File: src/rtl/sdram_pkg.sv
// Shared types and host-port width defaults for the SDRAM frame writer.
// Latency: n/a (declarations only).
// Backpressure: n/a (declarations only).
package sdram_pkg;

  localparam int SDRAM_DATA_WIDTH  = 16;
  localparam int SDRAM_HADDR_WIDTH = 23;
  localparam int OVF_CNT_WIDTH     = 16;

  typedef enum logic [1:0] {
    ST_IDLE,
    ST_RUN,
    ST_DRAIN,
    ST_WAIT_DONE
  } sdram_frame_writer_state_t;

endpackage

File: src/rtl/sdram_wr_fifo.sv
// Small synchronous first-word-fall-through FIFO holding pixels awaiting a host write.
// Latency: a word pushed at edge N is visible at head_dat (empty=0) from N+1.
// Backpressure: push is refused when full unless a pop happens the same cycle; clr empties it.
module sdram_wr_fifo #(
  parameter int W     = 16,
  parameter int DEPTH = 16
) (
  input  logic         clk_i,
  input  logic         rst_i,
  input  logic         clr,
  input  logic         push,
  input  logic [W-1:0] push_dat,
  input  logic         pop,
  output logic [W-1:0] head_dat,
  output logic         full,
  output logic         empty
);

  localparam int AW = $clog2(DEPTH);

  logic [W-1:0]  mem [DEPTH];
  logic [AW-1:0] rd_ptr;
  logic [AW-1:0] wr_ptr;
  logic [AW:0]   count;
  logic          do_push;
  logic          do_pop;

  assign full     = (count == (AW+1)'(DEPTH));
  assign empty    = (count == '0);
  assign do_pop   = pop && !empty;
  // A full FIFO still takes a word when the head leaves in the same cycle.
  assign do_push  = push && (!full || do_pop);
  assign head_dat = mem[rd_ptr];

  // Pointer and occupancy bookkeeping.
  always_ff @(posedge clk_i) begin
    if (rst_i || clr) begin
      rd_ptr <= '0;
      wr_ptr <= '0;
      count  <= '0;
    end else begin
      if (do_push) wr_ptr <= wr_ptr + AW'(1);
      if (do_pop)  rd_ptr <= rd_ptr + AW'(1);
      case ({do_push, do_pop})
        2'b10:   count <= count + (AW+1)'(1);
        2'b01:   count <= count - (AW+1)'(1);
        default: count <= count;
      endcase
    end
  end

  // Storage array; contents are only observed through a valid head, so no reset.
  always_ff @(posedge clk_i) begin
    if (do_push) mem[wr_ptr] <= push_dat;
  end

endmodule

File: src/rtl/sdram_frame_writer.sv
// Captures one frame from a non-stallable pixel stream and writes it word-by-word to the SDRAM host port.
// Latency: pixel accepted at edge N can be presented as a write (wr_o) from N+1; one word/cycle sustained.
// Backpressure: none upstream; pixels arriving with a full FIFO are dropped and flagged (overflow_o,
//   plus a saturating ovf_cnt_o when SDRAM_WR_OVF_CNT_EN is defined).
module sdram_frame_writer
  import sdram_pkg::*;
#(
  parameter int                     DATA_WIDTH  = SDRAM_DATA_WIDTH,
  parameter int                     HADDR_WIDTH = SDRAM_HADDR_WIDTH,
  parameter int                     FIFO_DEPTH  = 16,
  parameter int                     FRAME_WORDS = 1228800,
  parameter logic [HADDR_WIDTH-1:0] BASE_ADDR   = '0
) (
  input  logic                   clk_i,
  input  logic                   rst_i,
  input  logic                   start_i,
  input  logic [DATA_WIDTH-1:0]  pix_i,
  input  logic                   pix_valid_i,
  output logic                   wr_o,
  output logic                   rd_o,
  output logic [HADDR_WIDTH-1:0] addr_o,
  output logic [DATA_WIDTH-1:0]  data_o,
  input  logic                   op_begun_i,
  input  logic                   done_i,
`ifdef SDRAM_WR_OVF_CNT_EN
  output logic [OVF_CNT_WIDTH-1:0] ovf_cnt_o,
`endif
  output logic                   busy_o,
  output logic                   frame_done_o,
  output logic                   overflow_o
);

  localparam int CNT_W = $clog2(FRAME_WORDS + 1);

  sdram_frame_writer_state_t state;
  logic [CNT_W-1:0]       in_cnt;
  logic [HADDR_WIDTH-1:0] addr_q;
  logic [DATA_WIDTH-1:0]  head_dat;
  logic                   fifo_full;
  logic                   fifo_empty;
  logic                   fifo_clr;
  logic                   push;
  logic                   pop;
  logic                   drop;
  logic                   arm;
  logic                   last_pix;

  assign arm      = (state == ST_IDLE) && start_i;
  assign fifo_clr = arm;
  // A request stays up while anything is buffered; it is retired only when the controller begins it.
  assign pop      = !fifo_empty && op_begun_i;
  assign push     = (state == ST_RUN) && pix_valid_i && (!fifo_full || pop);
  assign drop     = (state == ST_RUN) && pix_valid_i && fifo_full && !pop;
  assign last_pix = (in_cnt == CNT_W'(FRAME_WORDS - 1));

  assign wr_o   = !fifo_empty;
  assign rd_o   = 1'b0;
  assign addr_o = addr_q;
  assign data_o = fifo_empty ? '0 : head_dat;
  assign busy_o = (state != ST_IDLE);

  sdram_wr_fifo #(
    .W     (DATA_WIDTH),
    .DEPTH (FIFO_DEPTH)
  ) u_fifo (
    .clk_i    (clk_i),
    .rst_i    (rst_i),
    .clr      (fifo_clr),
    .push     (push),
    .push_dat (pix_i),
    .pop      (pop),
    .head_dat (head_dat),
    .full     (fifo_full),
    .empty    (fifo_empty)
  );

  // Frame sequencing: count incoming pixels, advance the write address per accepted write,
  // and hand back completion once the controller signals the last operation done.
  // addr_q doubles as BASE_ADDR + wr_idx, wrapping naturally at the host address width;
  // dropped words never advance it, so the stored frame is contiguous.
  always_ff @(posedge clk_i) begin
    if (rst_i) begin
      state        <= ST_IDLE;
      in_cnt       <= '0;
      addr_q       <= BASE_ADDR;
      frame_done_o <= 1'b0;
      overflow_o   <= 1'b0;
    end else begin
      frame_done_o <= 1'b0;
      if (pop) addr_q <= addr_q + HADDR_WIDTH'(1);
      case (state)
        ST_IDLE: begin
          if (start_i) begin
            state      <= ST_RUN;
            in_cnt     <= '0;
            addr_q     <= BASE_ADDR;
            overflow_o <= 1'b0;
          end
        end
        ST_RUN: begin
          if (pix_valid_i) begin
            in_cnt <= in_cnt + CNT_W'(1);
            if (drop) overflow_o <= 1'b1;
            if (last_pix) state <= ST_DRAIN;
          end
        end
        ST_DRAIN: begin
          if (fifo_empty) state <= ST_WAIT_DONE;
        end
        ST_WAIT_DONE: begin
          if (done_i) begin
            frame_done_o <= 1'b1;
            state        <= ST_IDLE;
          end
        end
        default: state <= ST_IDLE;
      endcase
    end
  end

`ifdef SDRAM_WR_OVF_CNT_EN
  // Saturating count of words dropped in the current frame.
  always_ff @(posedge clk_i) begin
    if (rst_i || arm) begin
      ovf_cnt_o <= '0;
    end else if (drop && (ovf_cnt_o != '1)) begin
      ovf_cnt_o <= ovf_cnt_o + OVF_CNT_WIDTH'(1);
    end
  end
`endif

endmodule
File: config.mk
export PLATFORM = asap7
export DESIGN_NAME = sdram_frame_writer
export DESIGN_NICKNAME = d
export VERILOG_FILES = /design/src/rtl/sdram_pkg.sv /design/src/rtl/sdram_wr_fifo.sv /design/src/rtl/sdram_frame_writer.sv
export SDC_FILE = /design/constraint.sdc
export NUM_CORES = 1
export LEC_CHECK = 0
export BUFFER_PORTS_ARGS = -buffer_cell BUFx2_ASAP7_75t_R
export CORE_MARGIN = 1.2
export CORE_UTILIZATION = 68
export CORNER = BC
export CTS_BUF_LIST = BUFx4_ASAP7_75t_R
export CTS_CLUSTER_SIZE = 10
export DETAILED_ROUTE_END_ITERATION = 8
export PLACE_DENSITY_LB_ADDON = 0.12
export SLEW_MARGIN = 5
export SYNTH_ARGS = -nofsm -noshare
export SYNTH_HDL_FRONTEND = slang
export SYNTH_HIERARCHICAL = 1
export SYNTH_MINIMUM_KEEP_SIZE = 0
export SYNTH_SLANG_ARGS = --single-unit
File: constraint.sdc
# times in ps, capacitances in fF
create_clock -name clk_i -period 500 [get_ports clk_i]
set_input_delay 100 -clock clk_i [delete_from_list [all_inputs] [get_ports clk_i]]
set_output_delay 100 -clock clk_i [all_outputs]
set_load 5 [all_outputs]
==> out/results.ini, run 1 <==
[sta]
skew_ps=4.05
setup_violations=0
final.setup.tns_ps=0
post-route-min-period_ps=481
fmax_mhz=2080
rsz0062_at_grt=no
finalCritPeriodShare_pct=96.2
slew_violations=0
hold_viol_final=0
tightestPinTransition_ps=142
relSlewSlack_pct=55.7

[clocking]
cts_max_path_buffers=3
ctsHtreeMaxLevel=2
cts-buffers-inserted=53
clk_latency_ps=72
clock_sinks=321
clk_pin_slew_ps=13
root_buffer=BUFx4
cts_resized=0
cts_tree=built
cts_setup_buffers=0
cts_hold_buf=0

[power]
p_per_area_mw_per_mm2=8900
p_leak_uw=0.156
ir_drop_uv=2600

[logic_synthesis]
synth_top_area_share_pct=42.2
synth_largest_area_cell=DFFHQNx1
netlist_instances=1770
ys_types=38
syn_area_um2=222
synth_nets=1794
syn_avg_cell_area_um2=0.125
ys_seq_elements=321
synth_seq_area_share_pct=42.2
synthTopCellsByArea=DFFHQNx1 42%, AO21x1 9.2%, NOR2x1 8.8%
ys_warn_count=33

[floorplan]
die_w_um=20.5
core_area_um2=320
die_y_um=20.5
ios=66
rows=66
start_util_pct=69.2
die_area_um2=419

[drt]
wl_m3_mm=2.04
drtAntennaViolNets=0
drt_iter0_drc=258
wl_per_cell_um=2.19
via_count=14800
first_pass_iters=4
routed_wl_mm=4.26
wl_m4_um=498
wl_m2_mm=1.62
drc=0
viasPerCell=7.62

[global_routing]
grt_overflow=0
grt_pass1_vias=13200
grt_first_pass_wirelength_mm=6.61
grt_usage_pct=12.1
grt_max_degree=61

[critical_path]
critPathRequiredTime_ps=400
crit_path_start_kind=register
slowest_delay_ps=76
endpoint_kind=output port
cpMaxStageDelayCell=DFFHQNx3
path_max_fanout=26
arrival_ps=381
crit_type=register to output port
r2r_start=u_fifo/count[2]
path_cells=INVx1, OA211x2, OR3x1, AND3x1, AO21x1, AND2x2, BUFx2

[hold_path]
hold_class=primary input to register
hold_path_startpoint=rst_i

[layout]
ff_latch_area_um2=93.6
multi_input_comb_area_um2=110
final_util_pct=71.8
antenna_cells=0
drive_gt1_share_pct=28.1
area_growth_pct=3.79
nNetsFinal=1796
nFillCells=1704

[outcome]
status=complete, no violations

[placement]
gp_congestion=0.557
dp_hpwl_mm=2.65
portBuffers=64

[job]
max-cap-violations=0

-- Yosys cell counts, drive strengths merged --
cell type  number
AOI211          3
AND4           14
NOR2          223
NAND2         173
XOR2            6
OA21           55
AND5            2
AND2           52
INV           169
XNOR2          12
AND3           57
AO21          279
AO33            1
BUF           132
OR4            21
AOI21           1
FA              2
OAI21          29
OR2            25
OA211         119
AO211           1
TIELO           1
DFFHQN        321
OR3            62
NAND3           1
OR5             8
NOR3            1
-- worst max-delay path, delay by kind of cell, from the launching register on --
kind,cells,cell delay [ps]
AOI/OAI and AO/OA,2,80
and+or+nand+nor,3,53
buffers and inverters,2,91
DFF,1,76
-- area by class of cell --
class / count / area share [%]
clock inverter: 6 / 0.152
clock buffer: 89 / 3.95
tap: 132 / 1.67
sequential: 321 / 40.7
multi-input combinational: 1147 / 47.6
tie: 1 / 0.0190
inverter: 169 / 3.21
timing repair buffer: 79 / 2.70
-- flip-flops by register name (all words and copies together) (netlist names), named ones only --
name,count
in_cnt,21
addr_o,23
u_fifo/wr_ptr,4
state,2
overflow_o,1
u_fifo/count,5
u_fifo/rd_ptr,4
u_fifo/mem,256
frame_done_o,1
-- logic make-up (layout without fill, tap and decap cells) --
| logic type | after synthesis | in the layout | synth area share (%) |
|---|---|---|---|
| compound gates | 488 | 488 | 22.1 |
| flops | 321 | 321 | 42.2 |
| xor+xnor | 18 | 18 | 1.30 |
| buf+inv | 301 | 343 | 8.35 |
| simple gates | 639 | 639 | 25.9 |
| fa+ha+maj | 2 | 2 | 0.184 |
| other cells | 1 | 1 | 0.0197 |
-- per-layer routing --
metal	track usage (%)	share of wire [%]
M7	0	0
M6	0.303	0.26
M5	2.18	2.2
M4	3.38	12
M3	24.6	48
M2	28.6	38
-- through the flow --
| stage | hold WS (ps) | setup WS, ps | total power, uW | area [um^2] | cells |
|---|---|---|---|---|---|
| floorplan | 42.5 | 150 | 1280 | 222 | 1770 |
| global placement | 44.8 | 102 | 1310 | 221 | 1849 |
| detailed placement | 44.8 | 98.1 | 1310 | 221 | 1849 |
| CTS | 40.3 | 22.6 | 2050 | 230 | 1944 |
| global route | 39.0 | 7.83 | 2100 | 230 | 1944 |
| finish | 42.7 | 19.0 | 2050 | 230 | 1944 |
-- where the power goes --
group,total [uW],switching [uW],internal (uW)
sequential,1050,25.7,1020
clock,769,347,422
combinational,235,115,120
-- cell usage in the layout (no fill, tap or decap), types with 9 or more instances in the layout --
cell type,instances
DFFHQNx1,319
AO21x1,232
NOR2x1,223
NAND2x1,173
INVx1,169
OA211x2,119
BUFx4,89
BUFx2,64
OR3x1,60
OA21x2,55
AND3x1,55
AND2x2,52
AO21x2,47
OAI21x1,29
OR2x2,23
OR4x1,19
XNOR2x2,12
BUFx3,11
AND4x2,9
-- final timing paths --
check	end	slack (ps)	depth (start not counted)
setup / recovery	data_o[11]	19	7
hold reg to reg	u_fifo/mem[3][3]	46	2
setup reg to reg	u_fifo/count[3]	100	13
hold / removal	in_cnt[18]	43	2
No activity file was read; power rests on OpenSTA's default activity.
==> inputs of run 2 (changes only) <==
--- a/config.mk
+++ b/config.mk
@@ -7,7 +7,7 @@
 export LEC_CHECK = 0
 export BUFFER_PORTS_ARGS = -buffer_cell BUFx2_ASAP7_75t_R
 export CORE_MARGIN = 1.2
-export CORE_UTILIZATION = 68
+export CORE_UTILIZATION = 30
 export CORNER = BC
 export CTS_BUF_LIST = BUFx4_ASAP7_75t_R
 export CTS_CLUSTER_SIZE = 10
==> out/results.ini, run 2 (synthesized netlist as in run 1, its figures left out) <==
[job]
max-cap-violations=0

[layout]
nNetsFinal=1803
largest_reg_flops=256
regMostFlops=u_fifo/mem
drive_gt1_share_pct=28.4
final_cell_mix=319 x DFFHQNx1, 232 x AO21x1, 223 x NOR2x1
layout_commonest_cell=DFFHQNx1
area_growth_pct=5.50
antenna_cells=0

[hold_path]
hold_path_startpoint=rst_i
hold_class=primary input to register
holdPathStages=2
holdPathEnd=in_cnt[18]

[clocking]
cts_tree=built
cts_max_path_buffers=3
cts_resized=0
clk_pin_slew_ps=13
cts-buffers-inserted=59
cts_hold_buf=0
clk_latency_ps=77
cts_setup_buffers=0
root_buffer=BUFx4
ctsHtreeMaxLevel=2
clock_sinks=321

[critical_path]
crit_buf_inv=2
slowest_delay_ps=71
path_max_fanout=94
path_cells=BUFx6f, OA211x2, OR3x1, AND3x1, AO21x1, AND2x2, BUFx2
rr_endpoint=u_fifo/mem[11][0]
endpoint_kind=output port
cpMaxStageDelayCell=OA211x2
r2r_slack_ps=139
arrival_ps=370
critPathTopFamily=compound AO/OA/AOI/OAI gates
critPathRequiredTime_ps=400
crit_type=register to output port
r2r_start=u_fifo/count[2]
r2r_cells=10
crit_path_start_kind=register

[drt]
drtAntennaViolNets=0
routed_wl_mm=5.12
drt_iter0_drc=244
via_count=14700
viasPerCell=7.12
wl_m3_mm=2.33
first_pass_iters=4
wl_m4_um=270
drc=0
wl_per_cell_um=2.48
wl_m2_mm=2.37

[floorplan]
die_y_um=29.6
die_w_um=29.6
core_area_um2=732
ios=66
start_util_pct=30.3
die_area_um2=876
rows=100

[sta]
skew_ps=5.40
rsz0062_at_grt=no
slew_violations=0
whs_ps=37.3
post-route-min-period_ps=470
tightestPinTransition_ps=189
fmax_mhz=2130
setup_violations=0
final.setup.tns_ps=0
hold_viol_final=0
finalCritPeriodShare_pct=94.0
relSlewSlack_pct=41.0

[outcome]
status=complete, no violations

[power]
p_leak_uw=0.156
p_per_area_mw_per_mm2=8910
ir_drop_uv=2620

[global_routing]
grt_usage_pct=6.95
grt_max_degree=95
grt_pass1_vias=13500
grt_overflow=0
grt_first_pass_wirelength_mm=7.64

[placement]
dp_hpwl_mm=3.01
portBuffers=64
gp_congestion=0.529

==> run 2: changes by cell type in the layout (fill, tap and decap cells not counted) <==
cell    previous run  this run
INVx3              0         2
BUFx6f             4         2
INVx2              6         7
BUFx3             11        14
INVx4              0         1
BUFx4             89        90
INVx1            169       168
==> run 2: worst max-delay path by stage <==
stage | depth (start not counted) | to | from
6_report | 7 | data_o[11] | register
3_5_place_dp | 10 | u_fifo/mem[11][0] | pix_valid_i
4_1_cts | 7 | data_o[11] | register
2_1_floorplan | 13 | u_fifo/count[3] | u_fifo/count[2]
5_1_grt | 7 | data_o[11] | register
3_3_place_gp | 10 | u_fifo/mem[11][0] | pix_valid_i
==> run 2: power breakdown <==
| part | switching [uW] | internal, uW |
|---|---|---|
| clock network | 372 | 430 |
| logic | 116 | 121 |
| registers | 24.8 | 1020 |
==> run 2: area by class of cell <==
| type | instances | area (um^2) |
|---|---|---|
| repair buffers | 80 | 6.18 |
| well taps | 251 | 7.32 |
| clock inverters | 9 | 0.583 |
| inverters | 169 | 7.41 |
| flip-flops and latches | 321 | 93.6 |
| multi-input cells | 1147 | 110 |
| clock buffers | 90 | 9.19 |
| tie cells | 1 | 0.0437 |
| fillers | 3534 | 498 |
==> run 2: metal layers <==
layer / vias up / track usage (%)
M2: 8209 / 17.1
M5: 2 / 1.70
M6: 0 / 0
M4: 147 / 1.69
M7: - / 0
M1: 5892 / -
M3: 475 / 13.5
==> run 2: through the flow <==
step / setup WS (ps) / std cells / area, um^2 / utilization, % / total power (uW)
floorplan: 150 / 1770 / 222 / - / 1280
global route: 6.51 / 2068 / 234 / 32.0 / 2160
global placement: 104 / 1969 / 224 / 30.6 / 1320
detailed placement: 102 / 1969 / 224 / 30.6 / 1320
CTS: 37.1 / 2068 / 234 / 32.0 / 2110
finish: 30.1 / 2068 / 234 / 32.0 / 2080
==> inputs of run 3 (changes only) <==
--- a/config.mk
+++ b/config.mk
@@ -6,6 +6,9 @@
 export NUM_CORES = 1
 export LEC_CHECK = 0
 export BUFFER_PORTS_ARGS = -buffer_cell BUFx2_ASAP7_75t_R
+export CAP_MARGIN = 20
+export CELL_PAD_IN_SITES_DETAIL_PLACEMENT = 0
+export CELL_PAD_IN_SITES_GLOBAL_PLACEMENT = 1
 export CORE_MARGIN = 1.2
 export CORE_UTILIZATION = 30
 export CORNER = BC
==> constraint.sdc (replaced) <==
# times in ps, capacitances in fF
create_clock -name clk_i -period 500 [get_ports clk_i]
set_input_delay 50 -clock clk_i [delete_from_list [all_inputs] [get_ports clk_i]]
set_output_delay 50 -clock clk_i [all_outputs]
set_load 5 [all_outputs]
==> out/results.ini, run 3 (synthesized netlist as in run 1, its figures left out) <==
[outcome]
status=complete, no violations

[placement]
portBuffers=64
dp_hpwl_mm=3.15
dp_slack_ps=130
gp_congestion=0.522

[drt]
first_pass_iters=3
viasPerCell=7.03
via_count=14700
wl_m2_mm=2.43
drtAntennaViolNets=0
wl_m4_um=253
wl_m3_mm=2.54
drc=0
wl_per_cell_um=2.57
routed_wl_mm=5.38
drt_iter0_drc=230

[layout]
antenna_cells=0
largest_reg_flops=256
layout_commonest_cell=DFFHQNx1
area_growth_pct=6.53
final_cell_mix=319 x DFFHQNx1, 232 x AO21x1, 223 x NOR2x1
drive_gt1_share_pct=29.6
regMostFlops=u_fifo/mem
nNetsFinal=1824

[global_routing]
grt_usage_pct=7.29
grt_pass1_vias=13300
grt_first_pass_wirelength_mm=7.87
grt_max_degree=61
grt_overflow=0

[sta]
setup_violations=0
fmax_mhz=2260
relSlewSlack_pct=50.1
hold_viol_final=0
rsz0062_at_grt=no
post-route-min-period_ps=442
slew_violations=0
final.setup.tns_ps=0
whs_ps=7.50
finalCritPeriodShare_pct=88.5
tightestPinTransition_ps=160
skew_ps=5.17
fin_ws_ps=57.5

[floorplan]
die_w_um=29.6
start_util_pct=30.3
die_area_um2=876
core_area_um2=732
ios=66
die_y_um=29.6
rows=100

[clocking]
clock_sinks=321
cts-buffers-inserted=60
cts_max_path_buffers=3
root_buffer=BUFx4
cts_setup_buffers=0
clk_latency_ps=78
cts_tree=built
cts_hold_buf=14
clk_pin_slew_ps=13
cts_resized=0
ctsHtreeMaxLevel=2

[job]
max-cap-violations=0

[critical_path]
crit_path_start_kind=register
arrival_ps=392
path_cells=INVx2, BUFx3, OA211x2, OR3x1, AND3x1, AO21x1, AND2x2, BUFx2
endpoint_kind=output port
crit_type=register to output port
critPathRequiredTime_ps=450
r2r_slack_ps=143
cpMaxStageDelayCell=DFFHQNx2
slowest_delay_ps=76
path_max_fanout=39

[power]
p_per_area_mw_per_mm2=8970
ir_drop_uv=2660
p_leak_uw=0.158

[hold_path]
hold_class=primary input to register

-- run 3: changes by cell type in the layout (fill, tap and decap cells not counted) --
| cell | change |
|---|---|
| INVx3 | -1 |
| BUFx2 | +18 |
| INVx2 | +7 |
| INVx4 | +1 |
| BUFx4 | +3 |
| BUFx6f | +1 |
| BUFx3 | +1 |
-- run 3: routing by layer --
layer  part of all wire, %  track usage [%]  vias up
M5                     2.9             1.73        0
M1                       -                -     5943
M3                      47             14.6      466
M2                      45             17.7     8197
M7                       0                0        -
M4                     4.7             1.50      136
M6                       0                0        0
-- run 3: critical path: cells and delay by family, from the launching register on --
kind                   cells  cell delay, ps
buffers and inverters      3             130
flip-flops                 1              76
AO/OA/AOI/OAI              2              52
AND/OR/NAND/NOR            3              49
-- run 3: stage by stage --
stage	instance area, um^2	std cells	util, %	total power [uW]
after floorplan	222	1770	-	1280
after global placement	224	1971	30.7	1320
after detailed placement	224	1971	30.7	1320
after CTS	236	2094	32.2	2140
after global routing	236	2098	32.3	2190
final	236	2098	32.3	2120
-- run 3: where the power goes --
group | total [uW] | switching [uW] | internal (uW)
logic | 238 | 115 | 123
clock network | 835 | 386 | 448
registers | 1050 | 25.7 | 1020
-- run 3: path summary, 6_finish.rpt --
| kind | end | cells after the start | startpoint |
|---|---|---|---|
| min reg2reg | register | 2 | u_fifo/rd_ptr[2] |
| max reg2reg | u_fifo/mem[11][15] | 10 | u_fifo/count[2] |
| min | u_fifo/mem[14][2] | 2 | pix_i[2] |
| max | data_o[4] | 8 | register |
-- run 3: area by class of cell --
cell class | instances | area (um^2)
Fill cell | 3517 | 496
Clock inverter | 16 | 1.01
Timing Repair Buffer | 100 | 7.73
Multi-Input combinational cell | 1147 | 110
Tie cell | 1 | 0.0437
Tap cell | 251 | 7.32
Inverter | 169 | 7.41
Clock buffer | 93 | 9.49
Sequential cell | 321 | 93.6
